[src/rtl/cg_merge_reg_bank.sv]
// Multi-lane register bank with per-class clock-gate enables (shared or split per MERGE)
// and saturating gated-clock activity counters for comparing power between modes.

module cg_merge_lane #(
    parameter int unsigned             WIDTH     = 9,
    parameter logic [WIDTH-1:0]        COPY_MASK = WIDTH'(1),
    parameter int unsigned             COPY_SRC  = 3,
    parameter int unsigned             MERGE     = 1,
    parameter int unsigned             CNT_W     = 16
) (
    input  logic             clk_i,
    input  logic             rst_ni,
    input  logic [WIDTH-1:0] in_i,
    input  logic             valid_i,
    input  logic             last_i,
    input  logic             stat_clr_i,
    output logic [WIDTH-1:0] out_o,
    output logic             cg_en_a_o,
    output logic             cg_en_b_o,
    output logic [CNT_W-1:0] cnt_a_o,
    output logic [CNT_W-1:0] cnt_b_o
);
    // A class with no members never needs its gate opened.
    localparam bit               HAS_A   = (COPY_MASK != {WIDTH{1'b1}});
    localparam bit               HAS_B   = (COPY_MASK != {WIDTH{1'b0}});
    localparam logic [CNT_W-1:0] CNT_MAX = {CNT_W{1'b1}};

    logic [WIDTH-1:0] out_q, out_d;
    logic [CNT_W-1:0] cnt_a_q, cnt_a_d, cnt_b_q, cnt_b_d;
    logic             en_raw_a, en_raw_b, en_a, en_b;

    always_comb begin
        en_raw_b = valid_i | ~last_i;
        en_raw_a = (MERGE != 0) ? en_raw_b : valid_i;
        en_a     = HAS_A & en_raw_a;
        en_b     = HAS_B & en_raw_b;
    end

    // Gated flops must see the edge that applies the synchronous reset.
    assign cg_en_a_o = ~rst_ni | en_a;
    assign cg_en_b_o = ~rst_ni | en_b;

    // Class A recirculates out when gated with valid=0 so merged edges are harmless.
    always_comb begin
        out_d = out_q;
        for (int i = 0; i < WIDTH; i++) begin
            if (COPY_MASK[i]) begin
                if (en_b) out_d[i] = valid_i ? in_i[i] : out_q[COPY_SRC];
            end else begin
                if (en_a) out_d[i] = valid_i ? in_i[i] : out_q[i];
            end
        end
    end

    always_comb begin
        cnt_a_d = cnt_a_q;
        cnt_b_d = cnt_b_q;
        if (stat_clr_i) begin
            cnt_a_d = '0;
            cnt_b_d = '0;
        end else begin
            if (en_a && cnt_a_q != CNT_MAX) cnt_a_d = cnt_a_q + CNT_W'(1);
            if (en_b && cnt_b_q != CNT_MAX) cnt_b_d = cnt_b_q + CNT_W'(1);
        end
    end

    always_ff @(posedge clk_i) begin
        if (!rst_ni) begin
            out_q   <= '0;
            cnt_a_q <= '0;
            cnt_b_q <= '0;
        end else begin
            out_q   <= out_d;
            cnt_a_q <= cnt_a_d;
            cnt_b_q <= cnt_b_d;
        end
    end

    assign out_o   = out_q;
    assign cnt_a_o = cnt_a_q;
    assign cnt_b_o = cnt_b_q;
endmodule

module cg_merge_reg_bank #(
    parameter int unsigned      WIDTH     = 9,
    parameter int unsigned      LANES     = 4,
    parameter logic [WIDTH-1:0] COPY_MASK = WIDTH'(1),
    parameter int unsigned      COPY_SRC  = 3,
    parameter int unsigned      MERGE     = 1,
    parameter int unsigned      CNT_W     = 16
) (
    input  logic                   clk_i,
    input  logic                   rst_ni,
    input  logic [LANES*WIDTH-1:0] in_i,
    input  logic [LANES-1:0]       valid_i,
    input  logic [LANES-1:0]       last_i,
    input  logic                   stat_clr_i,
    output logic [LANES*WIDTH-1:0] out_o,
    output logic [LANES-1:0]       cg_en_a_o,
    output logic [LANES-1:0]       cg_en_b_o,
    output logic [LANES*CNT_W-1:0] cnt_a_o,
    output logic [LANES*CNT_W-1:0] cnt_b_o
);
    for (genvar k = 0; k < LANES; k++) begin : g_lane
        cg_merge_lane #(
            .WIDTH    (WIDTH),
            .COPY_MASK(COPY_MASK),
            .COPY_SRC (COPY_SRC),
            .MERGE    (MERGE),
            .CNT_W    (CNT_W)
        ) u_lane (
            .clk_i     (clk_i),
            .rst_ni    (rst_ni),
            .in_i      (in_i[k*WIDTH +: WIDTH]),
            .valid_i   (valid_i[k]),
            .last_i    (last_i[k]),
            .stat_clr_i(stat_clr_i),
            .out_o     (out_o[k*WIDTH +: WIDTH]),
            .cg_en_a_o (cg_en_a_o[k]),
            .cg_en_b_o (cg_en_b_o[k]),
            .cnt_a_o   (cnt_a_o[k*CNT_W +: CNT_W]),
            .cnt_b_o   (cnt_b_o[k*CNT_W +: CNT_W])
        );
    end
endmodule

[config.mk]
export PLATFORM = asap7
export DESIGN_NAME = cg_merge_reg_bank
export DESIGN_NICKNAME = d
export VERILOG_FILES = /design/src/rtl/cg_merge_reg_bank.sv
export SDC_FILE = /design/constraint.sdc
export NUM_CORES = 1
export LEC_CHECK = 0
export BUFFER_PORTS_ARGS = -buffer_cell BUFx2_ASAP7_75t_R
export CORE_MARGIN = 1
export CORE_UTILIZATION = 30
export CORNER = BC
export DETAILED_ROUTE_END_ITERATION = 6
export SETUP_SLACK_MARGIN = 5.0
export SYNTH_ARGS = -nofsm -noshare
export SYNTH_HDL_FRONTEND = slang
export SYNTH_SLANG_ARGS = --single-unit
export TNS_END_PERCENT = 100
[constraint.sdc]
# times in ps, capacitances in fF
create_clock -name clk_i -period 450 [get_ports clk_i]
set_input_delay 67.5 -clock clk_i [delete_from_list [all_inputs] [get_ports clk_i]]
set_output_delay 67.5 -clock clk_i [all_outputs]
set_load 3 [all_outputs]
# Word-level counts from Yosys, hierarchy flattened
# Index checks and enable logic that the tools add are counted.
# W data, S select, Z words.
[totals]
reg_bits = 164
input_bits = 47
out_inout_bits = 172
wordCells = 62
[classes]
addsub = 8
n_eq_ne = 8
n_mux = 4
bitwise_logic = 13
reduce_logical = 13
[ops]
columns = ["op", "n"]
rows = [
  ["$add A16 B1 Y16 const B", 8],
  ["$ne A16 B16 Y1 const B", 8],
  ["$logic_and A1 B1 Y1", 8],
  ["$or A1 B1 Y1", 8],
  ["$reduce_and A2 Y1", 4],
  ["$not A1 Y1", 5],
  ["$mux W1", 4],
  ["$reduce_or A2 Y1", 1],
]

# Depth between registers and ports, before layout
# Gate-level depths: netlist (run 1).
[logic_depth]
ltp_word = 3
depth_mapped = 7
ltp_nobuf = 5

# Cells and area by module
# From an unflattened synthesis (run 1), not the netlist that was laid out.
[unflattened]
cells_unflattened = 982
area_unflattened_um2 = 122.880
[modules_own_cells]
columns = ["mod", "instances", "cells_each", "area_per_inst_um2", "seq_area_each_um2"]
rows = [
  ["cg_merge_lane at g_lane[1].u_lane ...", 3, 250, 31.172, 11.956],
  ["cg_merge_lane at g_lane[0].u_lane", 1, 232, 29.364, 11.956],
]

# Worst setup path before layout (run 1)
# Ideal clock, no wire load.
[synth_path]
kind = "in2out"
start = "input port valid_i[2]"
end = "output port cg_en_a_o[2]"
t_arrival_ps = 149.0
required_ps = 382.5
slack_ps = 233.5
stages = 5
n_path_buf = 2
path_cell_list = "INVx1 -> BUFx2 -> AND2x2 -> NAND2x1 -> BUFx2"
[synth_via]
elab_chain_cells = 2
[synth_lines]
columns = ["item", "line", "text"]
rows = [
  ["start, declared", "95", "input logic [LANES-1:0] valid_i,"],
  ["$or A1 B1 Y1", "33", "en_raw_b = valid_i | ~last_i;"],
  ["$or A1 B1 Y1", "40", "assign cg_en_a_o = ~rst_ni | en_a;"],
  ["end, declared", "99", "output logic [LANES-1:0] cg_en_a_o,"],
]
# No other way between the ends.

# Worst setup path in the final report (run 1)
[layout_path]
start = "input port valid_i[0]"
end = "output port cg_en_b_o[0]"
[layout_via]
elab_chain_cells = 2
[layout_lines]
columns = ["item", "line", "text"]
rows = [
  ["$or A1 B1 Y1", "33", ""],
  ["$or A1 B1 Y1", "41", "assign cg_en_b_o = ~rst_ni | en_b;"],
  ["end, declared", "100", "output logic [LANES-1:0] cg_en_b_o,"],
]
# No other way between the ends.

==> impl_metrics.tcl, run 1 <==
set metrics [dict create \
    cp_max_fo 24 \
    post_cts.resized_instances 0 \
    ys_seq_elements 164 \
    totalNegativeSetupSlack_ps 0 \
    grt_setup_unrepaired "no" \
    slew_headroom_pct 52.2 \
    clock_tree.htree_level_count 4 \
    grtUsageTotal_pct 6.79 \
    cts_buffer_depth 2 \
    leakagePower_uw 0.0859 \
    critical_path.most_common_cell "BUFx2_ASAP7_75t_R" \
    dp_hpwl_mm 1.95 \
    power_density_over_the_cells_mw_per_mm2 9090 \
    worstSetupStartpointType "input pin" \
    endpoints_failing_setup 0 \
    fin_worst_hold_slack_ps 21.0 \
    critical_path.top_delay_family "buffers and inverters" \
    cts_root_buf "BUFx4_ASAP7_75t_R" \
    synth.lib_cells_used.distinct 32 \
    first_global_vias 8105 \
    vdd_drop_max_mv 3.49 \
    dr_total_vias 8496 \
    syn_area_um2 115 \
    crit_path_max_incr_delay_ps 51 \
    io_pins 219 \
    cts-hold-fix-buffers 0 \
    share_of_layout_cells_above_drive_strength_1_pct 37.7 \
    crit_type "input pin to primary output" \
    pins_over_slew_limit 0 \
    layout_common_cells "BUFx2_ASAP7_75t_R, INVx1_ASAP7_75t_R, DFFHQNx1_ASAP7_75t_R" \
    layout_worst_path_cycle_share_pct 62.1 \
    clock-sinks 164 \
    cap_violations 0 \
    drt.antenna.violating_nets 0 \
    syn_avg_cell_area_um2 0.125 \
    synthesis.yosys.warnings 1 \
    clkLatencyLatePin_ps 66 \
    dr.first_iter.drc_count 209 \
    fin_total_pwr_uw 1260 \
    placedCellCount 1239 \
    finalHoldViolCount 0 \
    placementRows 72 \
    cts_inserted_buffers 17 \
    synth-seq-area-share_pct 41.6 \
    timing.critical_path.arrival_ps 212 \
    max_slew.worst_pin.slew_ps 153 \
    avgViaCountPerCell 6.68 \
    grt_pass1_wl_mm 4.05 \
    syn2layout_area_growth_pct 20.3 \
    gr-total-overflow 0 \
    final_common_cell "BUFx2_ASAP7_75t_R" \
    floorplan.core_area_um2 380 \
    wl_mm 2.55 \
    m4_wirelength_um 249 \
    synth_fp_nets 966 \
    routabilityCongestion 0.561 \
    antenna-diode-count 0 \
    run_status "complete, no violations" \
    pin_count_of_the_biggest_net_entering_global_routing 45 \
    clk_transition_reported_paths_ps 15 \
    cp_slowest_cell "INVx1_ASAP7_75t_R" \
    post_cts.repair.setup_buffers 0 \
    clock.fmax_ghz 3.58 \
    routed-wl-m3_mm 1.10 \
    crit_path_end_kind "primary output" \
    min_path_type "input pin to flip-flop" \
    design.final.nets 1161 \
    die-area_um2 466 \
    io_buffers 218 \
    drc_errors 0 \
    fp.dieW_um 21.6 \
    synthesis.instances 919 \
    finish.cell_count_without_fillers 1271 \
    final_period_minus_worst_setup_slack_ps 280 \
    tritoncts "done" \
    dieHeight_um 21.6 \
    skew_ps 4.72 \
    m2_length_mm 1.08 \
    critical_path.cell_chain "BUFx2, INVx1, AND2x2, NAND2x1, BUFx2" \
    detailedRoute.firstPassIterationCount 4 \
    endpoint_required_time_on_the_critical_path_ps 383 \
    route.detailed.wl_per_inst_um 2.01 \
    timing.critical_path.buf_inv 3 \
    start_util_pct 30.3 \
]
[registers in the layout (all words and copies together), names as in the netlist]
name and cells:
g_lane.u_lane.cnt_a_o 64, g_lane.u_lane.cnt_b_o 64, g_lane.u_lane.out_o 36
[synthesized netlist by cell type (all sizes together)]
cell type / count / area share [%]
AND2: 46 / 3.5
AOI211: 7 / 1.1
NAND3: 3 / 0.42
OR3: 46 / 3.5
OR4: 45 / 4.0
AO221: 2 / 0.25
AO32: 2 / 0.20
INV: 179 / 6.8
OAI21: 35 / 3.6
NOR2: 23 / 1.7
XNOR2: 34 / 4.7
AND4: 12 / 1.1
NAND2: 69 / 5.3
OR2: 14 / 1.1
AND3: 54 / 4.1
OA22: 1 / 0.13
NOR3: 8 / 1.1
AO211: 4 / 0.81
DFFHQN: 164 / 42
AND5: 1 / 0.10
AO21: 23 / 1.7
OR5: 16 / 1.6
OA21: 11 / 0.98
BUF: 46 / 2.9
AOI21: 14 / 1.4
OA211: 58 / 5.9
OAI22: 1 / 0.13
AOI221: 1 / 0.18
[report_power, final]
part / switching [uW] / total, uW / internal (uW)
logic: 49.1 / 89.9 / 40.8
registers: 9.53 / 571 / 561
clock network: 227 / 597 / 370
total: 286 / 1260 / 972
[per-layer routing]
layer  vias to the layer above  GRT usage, %  part of all wire, %
M2                        4476          15.7                   42
M6                           0             0                    0
M3                         431          12.0                   43
M5                           0          2.61                  4.7
M7                           -             0                    0
M4                         140          3.35                  9.8
M1                        3449             -                    -
[stage by stage]
stage | cell area, um2 | setup slack, ps | utilization [%]
finish | 138 | 170 | 36.4
global placement | 132 | 169 | 34.8
global route | 138 | 163 | 36.4
CTS | 138 | 169 | 36.4
detailed placement | 132 | 169 | 34.8
floorplan | 115 | 233 | -
[final cells by class]
class	count	area (um2)
clock buffers	25	5.69
clock inverters	7	0.569
fillers	1896	242
inverters	179	7.83
multi-input cells	530	55.9
flip-flops and latches	164	47.8
well taps	144	4.20
repair buffers	222	16.3
[worst register-to-register path: stages (launching register included)]
cell                  delay, ps
DFFHQNx1_ASAP7_75t_R         45
OR5x1_ASAP7_75t_R            51
OR4x2_ASAP7_75t_R            47
NAND2x2_ASAP7_75t_R          22
XNOR2x2_ASAP7_75t_R          25
AND2x2_ASAP7_75t_R           14
[worst paths after layout]
kind                                              startpoint                      endpoint  slack [ps]  cells past startpoint
worst min-delay path                                 in_i[5]     g_lane[0].u_lane.out_o[5]          21                      2
worst max-delay path                              valid_i[0]                  cg_en_b_o[0]         170                      5
worst min register to register  g_lane[3].u_lane.cnt_a_o[15]  g_lane[3].u_lane.cnt_a_o[15]          38                      1
worst max register to register   g_lane[2].u_lane.cnt_a_o[4]   g_lane[2].u_lane.cnt_a_o[2]         237                      5
[logic make-up after synthesis]
| kind of cell | synth area share (%) |
|---|---|
| AND/OR/NAND/NOR | 27.6 |
| buffers and inverters | 9.75 |
| flip-flops | 41.6 |
| AO/OA/AOI/OAI | 16.3 |
| XOR/XNOR | 4.74 |
Note: power is estimated with default switching activity, not from simulation.
==> inputs of run 2 (changes only) <==
Settings changed: ABC_AREA from default to 1.
Clock period 450 ps to 260 ps, I/O delays scaled along.
==> impl_metrics.tcl, run 2 <==
set metrics [dict create \
    num-fill-cells 2416 \
    design.final.nets 1625 \
    skew_ps 14.1 \
    r2r_end "g_lane[2].u_lane.cnt_a_o[0]" \
    synth_comb_area_leader "simple AND/OR/NAND/NOR gates" \
    cp_max_fo 9 \
    adder_cell_share_of_the_synthesized_area_pct 0 \
    synthesis.instances 1300 \
    start_util_pct 30.4 \
    route.detailed.wl_per_inst_um 1.96 \
    synth_top_area_share_pct 31.8 \
    post_cts.resized_instances 0 \
    dr_total_vias 11000 \
    pin_count_of_the_biggest_net_entering_global_routing 59 \
    place_ws_ps 50.9 \
    gr-total-overflow 0 \
    crit_type "flip-flop to flip-flop" \
    clkLatencyLatePin_ps 75 \
    min_path_cells 4 \
    io_buffers 218 \
    die-area_um2 594 \
    cap_violations 0 \
    synth_top_cells_by_area "DFFHQNx1_ASAP7_75t_R, NOR2x1_ASAP7_75t_R, NAND2x1_ASAP7_75t_R" \
    totalNegativeSetupSlack_ps 0 \
    first_global_vias 10800 \
    synth_fp_nets 1347 \
    cts_root_buf "BUFx8_ASAP7_75t_R" \
    synth-simple-area-share_pct 36.2 \
    drt.antenna.violating_nets 0 \
    finalHoldViolCount 0 \
    tritoncts "done" \
    avgViaCountPerCell 6.27 \
    routabilityCongestion 0.562 \
    clock_tree.htree_level_count 4 \
    grt_setup_unrepaired "no" \
    dp_hpwl_mm 2.70 \
    cp_slowest_cell "DFFHQNx1_ASAP7_75t_R" \
    synth_ff_type "DFFHQNx1_ASAP7_75t_R" \
    cts_inserted_buffers 17 \
    synthXorXnorAreaFrac_pct 1.61 \
    synth_compound_gate_area_share_pct 21.4 \
    crit_path_max_incr_delay_ps 53 \
    worstSetupStartpointType "flip-flop" \
    max_slew.worst_pin.slew_ps 130 \
    reg_to_reg_critical_path_startpoint "g_lane[2].u_lane.cnt_a_o[8]" \
    detailedRoute.firstPassIterationCount 4 \
    run_status "complete, no violations" \
    final_common_cell "BUFx2_ASAP7_75t_R" \
    grtUsageTotal_pct 7.26 \
    finish.cell_count_without_fillers 1755 \
    post_cts.repair.setup_buffers 0 \
    grt_pass1_wl_mm 5.44 \
    power_density_over_the_cells_mw_per_mm2 13700 \
    timing.critical_path.arrival_ps 262 \
    floorplan.core_area_um2 494 \
    synth_area_leader_cell "DFFHQNx1_ASAP7_75t_R" \
    antenna-diode-count 0 \
    synth-seq-area-share_pct 31.8 \
    fin_worst_hold_slack_ps 3.61 \
    synth.lib_cells_used.distinct 33 \
    hold_path.startpoint "in_i[9]" \
    endpoints_failing_setup 0 \
    syn_area_um2 150 \
    dr.first_iter.drc_count 137 \
    hold_end "g_lane[1].u_lane.out_o[0]" \
    final_period_minus_worst_setup_slack_ps 211 \
    clock-sinks 164 \
    syn_avg_cell_area_um2 0.116 \
    io_pins 219 \
    layout_common_cells "BUFx2_ASAP7_75t_R, NOR2x1_ASAP7_75t_R, INVx1_ASAP7_75t_R" \
    post-synth-top-count-cell "NOR2x1_ASAP7_75t_R" \
    cts-hold-fix-buffers 63 \
    placedCellCount 1656 \
    share_of_layout_cells_above_drive_strength_1_pct 33.0 \
    endpoint_required_time_on_the_critical_path_ps 311 \
    syn2layout_area_growth_pct 21.5 \
    crit_path_end_kind "flip-flop" \
    ys_seq_elements 164 \
    yosys-top-cells-count "NOR2x1_ASAP7_75t_R, INVx1_ASAP7_75t_R, NAND2x1_ASAP7_75t_R, DFFHQNx1_ASAP7_75t_R, AOI21x1_ASAP7_75t_R" \
    wl_mm 3.45 \
    leakagePower_uw 0.110 \
    placementRows 82 \
    fin_total_pwr_uw 2490 \
    cts_buffer_depth 2 \
    fp.dieW_um 24.4 \
    clk_transition_reported_paths_ps 12 \
    drc_errors 0 \
    synthesis.yosys.warnings 1 \
    reg2reg_depth 6 \
    slew_headroom_pct 59.5 \
    dieHeight_um 24.4 \
    min_path_type "input pin to flip-flop" \
    async_reset_ff_share_pct 0 \
    critical_path.cell_chain "NOR2x1, NAND2x1, NOR2x1, AOI21x1, OAI21x1, AOI21x1" \
    clock.fmax_ghz 4.75 \
    r2r_slack_ps 49 \
    layout_worst_path_cycle_share_pct 81.0 \
    pins_over_slew_limit 0 \
    vdd_drop_max_mv 4.74 \
    worst_slack_ps 49.4 \
]
[run 2: logic make-up after synthesis]
family          after synthesis
buf+inv                     264
compound gates              291
flops                       164
xor+xnor                     15
simple gates                566
[run 2: area by class of cell]
class / count / area, um2 / area share (%)
clock buffer: 20 / 6.42 / 3.52
multi-input combinational: 872 / 88.9 / 48.7
tap: 164 / 4.78 / 2.62
timing repair buffer: 296 / 22.0 / 12.0
clock inverter: 12 / 2.13 / 1.17
sequential: 164 / 47.8 / 26.2
inverter: 227 / 10.5 / 5.75
[run 2: how the worst max path moves through the flow]
stage,from,end,slack (ps),cells after the start
3_3_place_gp,valid_i[0],g_lane[0].u_lane.cnt_a_o[8],53,10
4_1_cts,g_lane[0].u_lane.cnt_a_o[8],g_lane[0].u_lane.cnt_a_o[8],53,7
5_1_grt,g_lane[2].u_lane.cnt_a_o[8],g_lane[2].u_lane.cnt_a_o[14],41,6
6_report,g_lane[2].u_lane.cnt_a_o[8],g_lane[2].u_lane.cnt_a_o[0],49,6
2_1_floorplan,g_lane[1].u_lane.cnt_a_o[0],g_lane[1].u_lane.cnt_a_o[0],72,6
3_5_place_dp,g_lane[0].u_lane.cnt_a_o[8],g_lane[0].u_lane.cnt_a_o[8],51,7
[run 2: layer usage]
layer / vias up / routed length, um / track usage, %
M2: 5820 / 1420 / 16.2
M6: 0 / 0 / 0
M5: 0 / 127 / 2.39
M1: 4562 / - / -
M7: - / 0 / 0
M3: 481 / 1600 / 13.8
M4: 143 / 305 / 3.36
[run 2: critical path: cells and delay by family (launching register included)]
family | cells | cell delay [ps]
and+or+nand+nor | 3 | 61
DFF | 1 | 53
AOI/OAI and AO/OA | 3 | 68
[run 2: metrics by stage]
step | utilization (%) | cell area, um2
after floorplan | - | 150
after global placement | 34.2 | 169
after detailed placement | 34.2 | 169
after CTS | 36.9 | 182
after global routing | 37.0 | 182
final | 37.0 | 182
[run 2: report_power, final]
part	total [uW]	leakage [uW]	internal, uW	switching (uW)
clock	1260	0.00754	767	490
combinational	251	0.0753	109	142
sequential	986	0.0269	973	12.2
total	2490	0.110	1850	644
==> inputs of run 3 (changes only) <==
Clock period 260 ps to 190 ps, I/O delays scaled along.
==> impl_metrics.tcl, run 3 (synthesized netlist as in run 2, its figures left out) <==
set metrics [dict create \
    run_status "complete, no violations" \
    cp_max_fo 5 \
    antenna-diode-count 0 \
    clock-sinks 164 \
    dr_total_vias 11800 \
    r2r_slack_ps 9 \
    r2r_end "g_lane[0].u_lane.cnt_b_o[7]" \
    die-area_um2 594 \
    fp.dieW_um 24.4 \
    final_common_cell "BUFx2_ASAP7_75t_R" \
    syn2layout_area_growth_pct 31.8 \
    cts_buffer_depth 2 \
    power_density_over_the_cells_mw_per_mm2 18100 \
    dieHeight_um 24.4 \
    crit_path_end_kind "flip-flop" \
    post-route-util_pct 40.1 \
    totalNegativeSetupSlack_ps 0 \
    finalHoldViolCount 0 \
    wl_mm 3.65 \
    dr.first_iter.drc_count 73 \
    leakagePower_uw 0.130 \
    io_buffers 218 \
    routabilityCongestion 0.573 \
    drt.antenna.violating_nets 0 \
    placed_cell_area_um2 176 \
    pin_count_of_the_biggest_net_entering_global_routing 35 \
    dp_hpwl_mm 2.86 \
    max_slew.worst_pin.slew_ps 66.7 \
    avgViaCountPerCell 6.15 \
    floorplan.core_area_um2 494 \
    pins_over_slew_limit 0 \
    critPathLaunch "g_lane[0].u_lane.cnt_b_o[4]" \
    worstSetupEndpoint "g_lane[0].u_lane.cnt_b_o[7]" \
    layout_common_cells "BUFx2_ASAP7_75t_R, NOR2x1_ASAP7_75t_R, INVx1_ASAP7_75t_R" \
    grt_setup_unrepaired "yes" \
    first_global_vias 11500 \
    skew_ps 6.06 \
    share_of_layout_cells_above_drive_strength_1_pct 40.8 \
    cts_root_buf "BUFx8_ASAP7_75t_R" \
    fin_worst_hold_slack_ps 5.70 \
    grt_pass1_wl_mm 5.78 \
    clock.fmax_ghz 5.53 \
    start_util_pct 30.4 \
    vdd_drop_max_mv 9.06 \
    final_period_minus_worst_setup_slack_ps 181 \
    cap_violations 0 \
    clock_tree.htree_level_count 4 \
    gr-total-overflow 0 \
    design.final.nets 1785 \
    route.detailed.wl_per_inst_um 1.91 \
    endpoints_failing_setup 0 \
    placementRows 82 \
    clkLatencyLatePin_ps 63 \
    layout.cell_area.non_filler_um2 198 \
    layout_worst_path_cycle_share_pct 95.2 \
    min_path_type "input pin to flip-flop" \
    cts_inserted_buffers 17 \
    reg2reg_depth 8 \
    reg_to_reg_critical_path_startpoint "g_lane[0].u_lane.cnt_b_o[4]" \
    worstSetupStartpointType "flip-flop" \
    num-fill-cells 2429 \
    io_pins 219 \
    slew_headroom_pct 79.2 \
    crit_type "flip-flop to flip-flop" \
    tritoncts "done" \
    timing.critical_path.arrival_ps 234 \
    grtUsageTotal_pct 7.69 \
    detailedRoute.firstPassIterationCount 4 \
    clk_transition_reported_paths_ps 13 \
    endpoint_required_time_on_the_critical_path_ps 243 \
    drc_errors 0 \
]
[run 3: area by class of cell]
class	count	area [um2]	area share, %
multi-input cells	872	89.2	45.0
inverters	227	10.8	5.44
clock inverters	11	2.42	1.22
flip-flops and latches	164	47.9	24.2
well taps	164	4.78	2.41
repair buffers	456	35.9	18.1
clock buffers	21	7.06	3.56
[run 3: critical path, stage by stage, from the launching register on]
cell and delay (ps):
DFFHQNx1_ASAP7_75t_R 45, NOR2x1_ASAP7_75t_R 17, NAND2x1_ASAP7_75t_R 16, INVx1_ASAP7_75t_R 9
NAND2x1_ASAP7_75t_R 19, NOR2x2_ASAP7_75t_R 22, BUFx3_ASAP7_75t_R 19, OA21x2_ASAP7_75t_R 17
NOR2x1_ASAP7_75t_R 8
[run 3: per-layer routing]
layer / GRT usage (%) / wire length (um)
M7: 0 / 0
M6: 0 / 0
M5: 2.16 / 119
M4: 4.02 / 379
M3: 14.6 / 1710
M2: 17.0 / 1440
[run 3: repair_timing]
action	CTS	global route
setup endpoints to repair	23	56
endpoints found under the hold margin	36	2
resized for setup	16	23
hold buffers	101	2
pin swaps	1	17
setup buffers	20	25
cloned	0	0
[run 3: power breakdown]
group / leakage [uW] / internal (uW) / switching, uW
combinational: 0.0943 / 185 / 211
clock: 0.00835 / 1140 / 702
sequential: 0.0271 / 1330 / 14.2
total: 0.130 / 2660 / 928
[run 3: worst min-delay path by stage]
stage          cells after the start                           end  slack, ps                          from
6_report                           4     g_lane[1].u_lane.out_o[8]          6                      in_i[17]
3_5_place_dp                       1  g_lane[2].u_lane.cnt_b_o[10]         40  g_lane[2].u_lane.cnt_b_o[10]
2_1_floorplan                      2     g_lane[0].u_lane.out_o[3]         31                       in_i[3]
5_1_grt                            4     g_lane[2].u_lane.out_o[6]          2                    valid_i[2]
4_1_cts                            4     g_lane[1].u_lane.out_o[8]          2                      in_i[17]
3_3_place_gp                       1  g_lane[2].u_lane.cnt_b_o[10]         39  g_lane[2].u_lane.cnt_b_o[10]
[run 3: per-stage QoR]
step,total power (uW),std cells,setup WS [ps]
6_report,3590,1915,9.04
5_1_grt,3680,1915,1.29
4_1_cts,3610,1888,2.89
3_5_place_dp,1720,1735,3.45
3_3_place_gp,1720,1735,4.29
2_1_floorplan,1620,1300,5.52
